==> src/rtl/placar_pkg.sv <==
// Shared definitions for the scoreboard game controller: FSM encoding, game limits
// and the score-range check applied before a point command is issued.
package placar_pkg;

    typedef enum logic [1:0] {
        ST_IDLE    = 2'b00,
        ST_RUNNING = 2'b01,
        ST_PAUSED  = 2'b10,
        ST_END     = 2'b11
    } estado_t;

    typedef logic [1:0] pontos_t;

    localparam int MAX_PONTOS  = 99;
    localparam int NUM_QUARTOS = 4;

    // True when applying the command keeps the score inside 0..MAX_PONTOS.
    function automatic logic pontos_validos(input logic [6:0] placar,
                                            input pontos_t    pontos,
                                            input logic       sub);
        logic [7:0] soma;
        soma = {1'b0, placar} + {6'd0, pontos};
        if (sub)
            return {5'd0, pontos} <= placar;
        else
            return soma <= 8'(MAX_PONTOS);
    endfunction

endpackage

==> src/rtl/detector_botao.sv <==
// Per-team point button: 00->nonzero edge detection and a one-deep pending latch.
// A new press may reload the latch in the same cycle the old one is consumed.
module detector_botao
    import placar_pkg::*;
(
    input  logic    clock,
    input  logic    clr,
    input  pontos_t btns,
    input  logic    habilita,
    input  logic    consome,
    input  logic    descarta,
    output logic    pendente,
    output pontos_t codigo
);

    pontos_t anterior;
    logic    press;

    assign press = habilita && (btns != 2'b00) && (anterior == 2'b00);

    always_ff @(posedge clock or posedge clr) begin
        if (clr) begin
            anterior <= 2'b00;
            pendente <= 1'b0;
            codigo   <= 2'b00;
        end else begin
            anterior <= btns;
            if (descarta) begin
                pendente <= 1'b0;
            end else if (press && (!pendente || consome)) begin
                pendente <= 1'b1;
                codigo   <= btns;
            end else if (consome) begin
                pendente <= 1'b0;
            end
        end
    end

endmodule

==> src/rtl/controle_jogo.sv <==
// Game controller: start/pause FSM, quarter counter and arbitration of team point
// presses into one-cycle score commands (team 1 wins ties, out-of-range ones dropped).
module controle_jogo
    import placar_pkg::*;
(
    input  logic       clock,
    input  logic       clr,
    input  logic       btnIniciar,
    input  logic [1:0] btnsT1,
    input  logic [1:0] btnsT2,
    input  logic       chaveNP,
    input  logic       fimQuarto,
    input  logic [6:0] placarT1,
    input  logic [6:0] placarT2,
    output logic [1:0] somaBTNsT1,
    output logic [1:0] somaBTNsT2,
    output logic       modoSub,
    output logic       clrPlacar,
    output logic [1:0] quarto,
    output logic [1:0] estado
);

    estado_t st, st_nxt;
    logic    ini_ant, ini_borda;
    logic    ultimo, rodando, flush, novo_jogo, avanca, pode_emitir;
    logic    pend1, pend2, cons1, cons2;
    pontos_t cod1, cod2;

    assign ini_borda = btnIniciar && !ini_ant;
    assign ultimo    = (quarto == 2'(NUM_QUARTOS - 1));

    always_ff @(posedge clock or posedge clr) begin
        if (clr)
            st <= ST_IDLE;
        else
            st <= st_nxt;
    end

    // End of quarter outranks a simultaneous start/pause press.
    always_comb begin
        st_nxt = st;
        case (st)
            ST_IDLE:    if (ini_borda) st_nxt = ST_RUNNING;
            ST_RUNNING: begin
                if (fimQuarto)
                    st_nxt = ultimo ? ST_END : ST_PAUSED;
                else if (ini_borda)
                    st_nxt = ST_PAUSED;
            end
            ST_PAUSED:  if (ini_borda) st_nxt = ST_RUNNING;
            ST_END:     if (ini_borda) st_nxt = ST_IDLE;
            default:    st_nxt = ST_IDLE;
        endcase
    end

    always_comb begin
        estado      = st;
        rodando     = (st == ST_RUNNING);
        flush       = rodando && (st_nxt != ST_RUNNING);
        novo_jogo   = (st == ST_END) && ini_borda;
        avanca      = rodando && fimQuarto && !ultimo;
        pode_emitir = rodando && !flush;
        cons1       = pode_emitir && pend1;
        cons2       = pode_emitir && pend2 && !pend1;
    end

    detector_botao u_det_t1 (
        .clock    (clock),
        .clr      (clr),
        .btns     (btnsT1),
        .habilita (rodando),
        .consome  (cons1),
        .descarta (flush),
        .pendente (pend1),
        .codigo   (cod1)
    );

    detector_botao u_det_t2 (
        .clock    (clock),
        .clr      (clr),
        .btns     (btnsT2),
        .habilita (rodando),
        .consome  (cons2),
        .descarta (flush),
        .pendente (pend2),
        .codigo   (cod2)
    );

    // A consumed press that would leave the score out of range produces no pulse.
    always_ff @(posedge clock or posedge clr) begin
        if (clr) begin
            ini_ant    <= 1'b0;
            somaBTNsT1 <= 2'b00;
            somaBTNsT2 <= 2'b00;
            modoSub    <= 1'b0;
            clrPlacar  <= 1'b0;
            quarto     <= 2'b00;
        end else begin
            ini_ant    <= btnIniciar;
            somaBTNsT1 <= (cons1 && pontos_validos(placarT1, cod1, chaveNP)) ? cod1 : 2'b00;
            somaBTNsT2 <= (cons2 && pontos_validos(placarT2, cod2, chaveNP)) ? cod2 : 2'b00;
            modoSub    <= chaveNP;
            clrPlacar  <= novo_jogo;
            if (novo_jogo)
                quarto <= 2'b00;
            else if (avanca)
                quarto <= quarto + 2'b01;
        end
    end

endmodule

==> config.mk <==
export PLATFORM = asap7
export DESIGN_NAME = controle_jogo
export DESIGN_NICKNAME = d
export VERILOG_FILES = /design/src/rtl/placar_pkg.sv /design/src/rtl/detector_botao.sv /design/src/rtl/controle_jogo.sv
export SDC_FILE = /design/constraint.sdc
export NUM_CORES = 1
export LEC_CHECK = 0
export BUFFER_PORTS_ARGS = -buffer_cell BUFx2_ASAP7_75t_R
export CAP_MARGIN = 20
export CORE_MARGIN = 1
export CORE_UTILIZATION = 34
export CORNER = WC
export CTS_BUF_LIST = BUFx2_ASAP7_75t_R BUFx4_ASAP7_75t_R BUFx8_ASAP7_75t_R
export CTS_CLUSTER_DIAMETER = 20
export DETAILED_ROUTE_END_ITERATION = 6
export GPL_ROUTABILITY_DRIVEN = 1
export PLACE_DENSITY = 0.59
export SLEW_MARGIN = 20
export SYNTH_ARGS = -nofsm -noshare
export SYNTH_HDL_FRONTEND = slang
export SYNTH_SLANG_ARGS = --single-unit
==> constraint.sdc <==
# times in ps, capacitances in fF
create_clock -name clock -period 1040 [get_ports clock]
set_input_delay 156 -clock clock [delete_from_list [all_inputs] [get_ports clock]]
set_output_delay 156 -clock clock [all_outputs]
set_load 1 [all_outputs]
==> qor.csv, run 1 <==
metric;value;unit
outcome;completed;
ioPinCount;33;
grt_overflow_total;0;
syn_avg_cell_area;0.149;um2
seq_area_frac_synth;49.6;%
rrSetupSlack;669;ps
portBuffers;32;
n_fill_cell;251;
p_leak;179;nW
cts_tree;done;
async_flop_share;100;%
synth-compound-area-share;20.5;%
htree_levels;1;
hold_class;in -> reg;
grt_pass1_wl;469;um
die_area;78.6;um2
relSlewSlack;55.9;%
syn_to_final_growth;30.0;%
synthXorXnorAreaFrac;0;%
crit_path_start_kind;flip-flop;
yosysMostFrequentCell;DFFASRHQNx1;
dr.first_iter.drc_count;21;
rsz0062_at_grt;no;
m4_length;29;um
cp.required;884;ps
multi_input_area;6.91;um2
vias;1143;
die_x;8.87;um
core;45.9;um2
fin_tns_setup;0;ps
power;0.0578;mW
grt_pass1_vias;1087;
worstHoldStart;chaveNP;
synth_comb_area_leader;simple AND/OR/NAND/NOR gates;
worstPathArrival;278;ps
hold_violations;0;
nNetsFinal;187;
path_max_fanout;7;
layout_min_cycle_time;434;ps
cts_hold_buf;0;
synth_cell_type_count;28;
cts.clk_slew.worst_paths;53;ps
ys_ff_latch;21;
yosys.area.top_type;DFFASRHQNx1;
ys_top_cells_by_count;21 x DFFASRHQNx1, 18 x INVx1, 8 x OA21x2;
min_path_cells;1;
max_freq;2.30;GHz
critPathCaptureType;primary output;
firstDrtPassIters;2;
drt_wl_total;281;um
ant_nets;0;
synth.top_cell.area_share;49.6;%
dieHeight;8.87;um
min_period_over_period;41.7;%
gp_congestion;0.497;
numCtsBuffers;3;
cts_setup_buffers;0;
wl_per_cell;1.32;um
reg2reg_depth;4;
route.detailed.drc;0;
holdPathEnd;modoSub$_DFF_PP0_;
r2r-start;ini_ant$_DFF_PP0_;
netlist_top_cells_area;DFFASRHQNx1 50%, OA21x2 5.1%, INVx1 4.9%, AND4x1 3.2%, NAND2x1 2.7%;
netlist_area;16.0;um2
grtUsageTotal;4.71;%
drive_gt1_share;37.4;%
yosys_warnings;1;
n_antenna_cell;0;
setup_violations;0;
wl_m3;130;um
regArea;7.96;um2
ir_worst_vdd;0.535;mV
drt-m2-wl;110;um
synth-adder-area-share;0;%
clock-sinks;21;
final_cell_area;20.8;um2
grt_max_degree;22;
drv_cap;0;
cts_buffer_depth;2;
clk_latency;68;ps
r2r-end;u_det_t1.codigo[1]$_DFFE_PP0P_;
synth-main-ff-cell;DFFASRHQNx1;
critical_path_class;reg -> out;
tightestPinTransition;141;ps
start_util;34.9;%
cts_resized;0;
final-max-slew-violation-count;0;
cts_root_buffer;BUFx2;
via_per_inst;5.37;
syn_inst;108;
yosys.area_share.simple;22.5;%
num_rows;25;
power_density;2770;nW/um2
dp_hpwl;236;um
placed_area;20.6;um2
skew;5.76;ps
[cell usage in the layout (no fill, tap or decap), types with 3 or more instances in the layout]
master,n
AND2x2,4
AND4x1,5
AND5x1,3
AO22x1,3
AOI21x1,3
BUFx2,37
DFFASRHQNx1,21
INVx1,18
NAND2x1,5
NOR2x1,4
OA21x2,8
OAI21x1,3
OR2x2,5
OR3x1,4
TIEHIx1,21
[area by class of cell]
cell class | instances | area share, %
repair buffers | 33 | 11.5
well taps | 50 | 6.99
clock buffers | 4 | 1.40
inverters | 20 | 4.34
multi-input cells | 64 | 33.1
tie cells | 21 | 4.41
flip-flops and latches | 21 | 38.2
[per-layer routing]
metal	part of all wire, %	up-vias	global-route usage, %
M3	46	49	9.06
M2	39	620	9.94
M1	-	461	-
M4	10	13	2.11
M7	0	-	0
M5	3.6	0	1.99
M6	0	0	0
[state kept, by name, indices dropped and copies added (netlist names)]
signal,cells
clrPlacar,1
estado,2
ini_ant,1
modoSub,1
quarto,2
somaBTNsT1,2
somaBTNsT2,2
u_det_t1.anterior,2
u_det_t1.codigo,2
u_det_t1.pendente,1
u_det_t2.anterior,2
u_det_t2.codigo,2
u_det_t2.pendente,1
[critical path, cell delays in order, from the launching register on]
cell	delay [ps]
DFFASRHQNx1	130
INVx2	41
BUFx2	39
[stage by stage]
stage | util (%) | std cells | worst slack, ps | hold WS [ps]
6_report | 45.4 | 213 | 606 | 81.2
5_1_grt | 45.4 | 213 | 590 | 76.1
4_1_cts | 45.4 | 213 | 602 | 80.5
3_5_place_dp | 44.8 | 209 | 601 | 91.2
3_3_place_gp | 44.8 | 209 | 605 | 90.5
2_1_floorplan | - | 128 | 649 | 85.0
[worst max path at each step]
stage | start | to | slack [ps]
floorplan | fimQuarto | u_det_t1.codigo[1]$_DFFE_PP0P_ | 649
global placement | fimQuarto | u_det_t1.codigo[0]$_DFFE_PP0P_ | 605
detailed placement | fimQuarto | u_det_t1.codigo[1]$_DFFE_PP0P_ | 601
CTS | estado[0]$_DFF_PP0_ | estado[0] | 602
global route | estado[0]$_DFF_PP0_ | estado[0] | 590
finish | estado[0]$_DFF_PP0_ | estado[0] | 606
[report_power, final]
part / leakage, nW / switching, mW / internal (mW)
clock network: 3.77 / 0.00541 / 0.00305
registers: 49.3 / 0.00560 / 0.0219
logic: 126 / 0.0103 / 0.0114
total: 179 / 0.0213 / 0.0363
[cells by family after synthesis]
family | count (synthesis)
simple gates | 37
flops | 21
buf+inv | 22
compound gates | 27
other cells | 1
(Power assumes the default switching activity.)
==> inputs of run 2 (changes only) <==
Settings changed: ABC_AREA set to 1, PLACE_DENSITY 0.59 to 0.58.
Clock period 1040 ps to 438 ps, I/O delays scaled along.
==> run 2 against run 1 <==
  * Worst hold slack got worse by 66 ps
  * Synthesized cell count grew 15%
  * Via count is 3.8% higher
  * Combinational power increased to 3.2 times the previous value
  * Worst setup slack got worse by 510 ps
  * Global-route usage fell by 0.19 points
  * Power grew to 2.7 times the previous value
  * Utilization increased by 0.50 points
  * Final area up 11%
  * Non-clock buffer count is 6 higher
  * Sequential share of layout area down 3.8 points
  * Critical path depth did not move
==> qor.csv, run 2 <==
metric;value;unit
outcome;completed;
drt_wl_total;283;um
path_depth;2;
die_x;9.23;um
placed_area;22.4;um2
yosysMostFrequentCell;INVx1;
cts_resized;0;
htree_levels;1;
yosys_warnings;1;
path_delay_family;flip-flops;
via_per_inst;5.01;
cp_cell_sequence;INVx2 > BUFx2;
syn_avg_cell_area;0.143;um2
mostFrequentLayoutCells;42 x BUFx2, 24 x INVx1, 21 x DFFASRHQNx1, 21 x TIEHIx1, 12 x NAND2x1;
critPathCaptureType;primary output;
reg2reg_depth;5;
cp.required;372;ps
max_freq;2.92;GHz
die_area;85.2;um2
cts.clk_slew.worst_paths;56;ps
grt_pass1_wl;500;um
tightestPinTransition;145;ps
ant_nets;0;
setup_violations;0;
netlist_area;17.8;um2
synth-main-ff-cell;DFFASRHQNx1;
cts_tree;done;
power;0.155;mW
crit_path_start_kind;flip-flop;
clk_latency;69;ps
start_util;35.3;%
min_period_over_period;78.1;%
ioPinCount;33;
pre_cts_ws;110;ps
nNetsFinal;209;
rsz0062_at_grt;no;
final_cell_area;23.1;um2
final-max-slew-violation-count;0;
dr.first_iter.drc_count;16;
gp_congestion;0.509;
route.detailed.drc;0;
cts_setup_buffers;0;
seq_area_frac_synth;44.8;%
synth.top_cell.area_share;44.8;%
netlist_top_cells_area;DFFASRHQNx1 45%, OAI21x1 7.2%, NOR3x1 6.3%, INVx1 5.9%, NAND2x1 5.9%;
ir_worst_vdd;1.51;mV
ys_ff_latch;21;
portBuffers;32;
critPathMaxStageDelay;127;ps
dieHeight;9.23;um
grtUsageTotal;4.53;%
dp_cells;227;
vias;1187;
grt_pass1_vias;1201;
async_flop_share;100;%
cts_buffer_depth;2;
final_cell_count_no_fill;237;
clock-sinks;21;
holdWs;15.1;ps
skew;7.87;ps
wl_per_cell;1.19;um
cts_root_buffer;BUFx2;
final_common_cell;BUFx2;
num_rows;26;
core;50.4;um2
grt_overflow_total;0;
yosys.area.top_type;DFFASRHQNx1;
cts_hold_buf;5;
drive_gt1_share;30.3;%
syn_to_final_growth;30.2;%
drv_cap;0;
firstDrtPassIters;2;
dp_hpwl;241;um
numCtsBuffers;3;
min_path_cells;2;
p_leak;190;nW
setup_slack;95.8;ps
critical_path_class;reg -> out;
hold_class;in -> reg;
synth_cell_type_count;22;
fin_tns_setup;0;ps
power_density;6720;nW/um2
grt_max_degree;13;
critical_path_buf_inv_count;2;
n_antenna_cell;0;
n_fill_cell;273;
layout_min_cycle_time;342;ps
path_max_fanout;5;
syn_inst;124;
worstPathArrival;276;ps
ys_top_cells_by_count;24 x INVx1, 21 x DFFASRHQNx1, 12 x NAND2x1;
cp_slowest_cell;DFFASRHQNx1;
relSlewSlack;54.7;%
hold_violations;0;
final_util;45.9;%
==> run 2: cell types whose count changed after synthesis, sizes merged, moves of 3 or more <==
| cell | previous run | this run |
|---|---|---|
| NAND2 | 5 | 15 |
| OAI21 | 3 | 11 |
| OAI22 | 0 | 3 |
| AOI21 | 3 | 7 |
| AND4 | 5 | 0 |
| NAND3 | 2 | 6 |
| NOR2 | 4 | 11 |
| OA21 | 8 | 1 |
| INV | 20 | 27 |
| OR2 | 5 | 1 |
| AO22 | 3 | 0 |
| AND5 | 3 | 0 |
| NOR3 | 0 | 7 |
==> run 2: logic make-up (layout without fill, tap and decap cells) <==
kind of cell | Yosys count | count (layout) | synth area share (%)
buffers and inverters | 29 | 70 | 7.88
other | 1 | 21 | 0.246
flip-flops | 21 | 21 | 44.8
AO/OA/AOI/OAI | 26 | 26 | 17.3
AND/OR/NAND/NOR | 47 | 47 | 29.8
==> run 2: where the power goes <==
part / switching (mW) / internal [mW] / total, mW
logic: 0.0412 / 0.0282 / 0.0696
clock network: 0.0129 / 0.00602 / 0.0190
registers: 0.0146 / 0.0523 / 0.0670
==> run 2: final timing paths <==
kind                                            start                             end  slack [ps]
worst max-delay path              estado[0]$_DFF_PP0_                       estado[0]          96
worst min register to register  quarto[1]$_DFFE_PP0P_           quarto[0]$_DFFE_PP0P_          94
worst min-delay path                        btnsT1[0]  u_det_t1.anterior[0]$_DFF_PP0_          15
worst max register to register      ini_ant$_DFF_PP0_  u_det_t2.codigo[0]$_DFFE_PP0P_         107
max in group asynchronous                         clr             estado[1]$_DFF_PP0_         291
min in group asynchronous                         clr         somaBTNsT1[0]$_DFF_PP0_          20
==> run 2: cell type report <==
type	count	area (um2)	area share (%)
multi-input cells	73	8.37	36.2
flip-flops and latches	21	7.96	34.4
repair buffers	39	2.84	12.3
well taps	52	1.52	6.55
inverters	27	1.25	5.42
tie cells	21	0.919	3.97
clock buffers	3	0.219	0.945
clock inverters	1	0.0583	0.252
==> run 2: per-layer routing <==
layer / GRT usage (%) / routed length, um
M6: 0 / 0
M2: 10.0 / 120
M4: 1.52 / 19
M3: 8.45 / 128
M5: 2.24 / 14
M7: 0 / 0
==> inputs of run 3 (changes only) <==
Clock period 438 ps to 325 ps, I/O delays scaled along.
==> run 3 against run 2 <==
  * Clock power up 43%
  * Critical path type is now reg -> reg
  * Critical endpoint is now u_det_t2.pendente$_DFFE_PP0P_
  * Register-to-register slack lost 100 ps
  * Critical path depth up 4
  * Clock skew is 0.29 ps lower
  * Die area stayed put
  * Worst hold slack lost 12 ps
  * Sequential share of layout area down 2.1 points
  * Count of clock-buffer cells in the layout rose by 1
  * Utilization is 2.9 points higher
  * Worst setup slack worse by 91 ps
  * Routed wire length is 10% higher
==> qor.csv, run 3 (synthesized netlist as in run 2, its figures left out) <==
metric;value;unit
layout_min_cycle_time;320;ps
final_common_cell;BUFx2;
syn_to_final_growth;38.6;%
dr.first_iter.drc_count;7;
num_rows;26;
dieHeight;9.23;um
critPathCaptureType;flip-flop;
grt_pass1_wl;542;um
dp_hpwl;258;um
firstDrtPassIters;2;
drv_cap;0;
grt_pass1_vias;1281;
max_freq;3.13;GHz
reg2reg_depth;6;
hold_violations;0;
drive_gt1_share;35.8;%
p_leak;216;nW
worstPathArrival;366;ps
dp_cells;233;
ioPinCount;33;
final_util;48.8;%
relSlewSlack;54.0;%
cp.required;371;ps
cts_buffer_depth;2;
grtUsageTotal;4.89;%
skew;7.58;ps
crit_path_start_kind;flip-flop;
wl_per_cell;1.23;um
r2r-end;u_det_t2.pendente$_DFFE_PP0P_;
path_max_fanout;5;
rsz0062_at_grt;yes;
final_cell_area;24.6;um2
min_period_over_period;98.4;%
outcome;completed;
ir_worst_vdd;2.30;mV
power;0.238;mW
n_antenna_cell;0;
r2r-start;estado[1]$_DFF_PP0_;
n_fill_cell;279;
die_area;85.2;um2
setup_violations;0;
cts_tree;done;
tightestPinTransition;147;ps
hold_class;in -> async;
placed_area;22.9;um2
final-max-slew-violation-count;0;
gp_congestion;0.499;
power_density;9680;nW/um2
start_util;35.3;%
mostFrequentLayoutCells;52 x BUFx2, 24 x INVx1, 21 x DFFASRHQNx1, 21 x TIEHIx1, 12 x NAND2x1;
via_per_inst;4.89;
rrSetupSlack;5;ps
clock-sinks;21;
die_x;9.23;um
grt_overflow_total;0;
cts.clk_slew.worst_paths;55;ps
portBuffers;32;
numCtsBuffers;3;
clk_latency;69;ps
nNetsFinal;225;
route.detailed.drc;0;
ant_nets;0;
grt_max_degree;12;
holdWs;2.64;ps
vias;1237;
drt_wl_total;312;um
core;50.4;um2
cts_root_buffer;BUFx2;
final_cell_count_no_fill;253;
critical_path_class;reg -> reg;
htree_levels;1;
==> run 3: cell count changes in the layout (fill, tap and decap cells not counted) <==
cell / before / now
BUFx2: 42 / 52
BUFx5: 0 / 1
BUFx3: 0 / 3
INVx2: 3 / 2
BUFx6f: 0 / 3
==> run 3: what timing repair did <==
action | CTS | global route
resized for setup | 6 | 4
hold buffers | 9 | 0
pin swaps | 3 | 3
setup buffers | 4 | 3
setup endpoints to repair | 2 | 7
endpoints found under the hold margin | 6 | 0
==> run 3: metal layers <==
layer  track usage, %  vias up  share of wire [%]  routed length (um)
M5               2.24        0                5.4                  17
M4               2.04       18                7.1                  22
M3               10.1       48                 49                 154
M2               9.43      651                 38                 118
M6                  0        0                  0                   0
M1                  -      520                  -                   -
M7                  0        -                  0                   0
==> run 3: worst max-delay path by stage <==
stage,start,cells past startpoint,end
after floorplan,estado[1]$_DFF_PP0_,6,u_det_t2.codigo[0]$_DFFE_PP0P_
after global placement,estado[1]$_DFF_PP0_,6,u_det_t2.codigo[1]$_DFFE_PP0P_
after detailed placement,estado[1]$_DFF_PP0_,6,u_det_t2.codigo[0]$_DFFE_PP0P_
after CTS,estado[0]$_DFF_PP0_,6,u_det_t2.codigo[0]$_DFFE_PP0P_
after global routing,estado[1]$_DFF_PP0_,6,u_det_t2.pendente$_DFFE_PP0P_
final,estado[1]$_DFF_PP0_,6,u_det_t2.pendente$_DFFE_PP0P_
==> run 3: final cells by class <==
cell class                 instances  area (um2)  share of cell area, %
timing repair buffer              55        4.32                   17.5
clock buffer                       4       0.292                   1.18
tap                               52        1.52                   6.16
tie                               21       0.919                   3.73
inverter                          27        1.25                   5.09
sequential                        21        7.96                   32.3
multi-input combinational         73        8.37                   34.0
==> run 3: per-stage QoR <==
| step | worst slack, ps | setup TNS (ps) |
|---|---|---|
| 2_1_floorplan | 9.37 | 0 |
| 3_3_place_gp | 12.9 | 0 |
| 3_5_place_dp | 8.41 | 0 |
| 4_1_cts | 0.971 | 0 |
| 5_1_grt | -7.83 | -23.8 |
| 6_report | 5.22 | 0 |
==> run 3: worst max-delay path, stage by stage (launching register included) <==
cell	delay, ps
DFFASRHQNx1	128
INVx4	25
NOR2x2	28
NAND2x2	31
OAI21x1	32
BUFx3	36
AOI21x1	17
==> run 3: power breakdown <==
part	leakage, nW	internal (mW)	switching (mW)
sequential	46.6	0.0705	0.0162
clock	3.77	0.00977	0.0175
combinational	165	0.0589	0.0654
total	216	0.139	0.0990
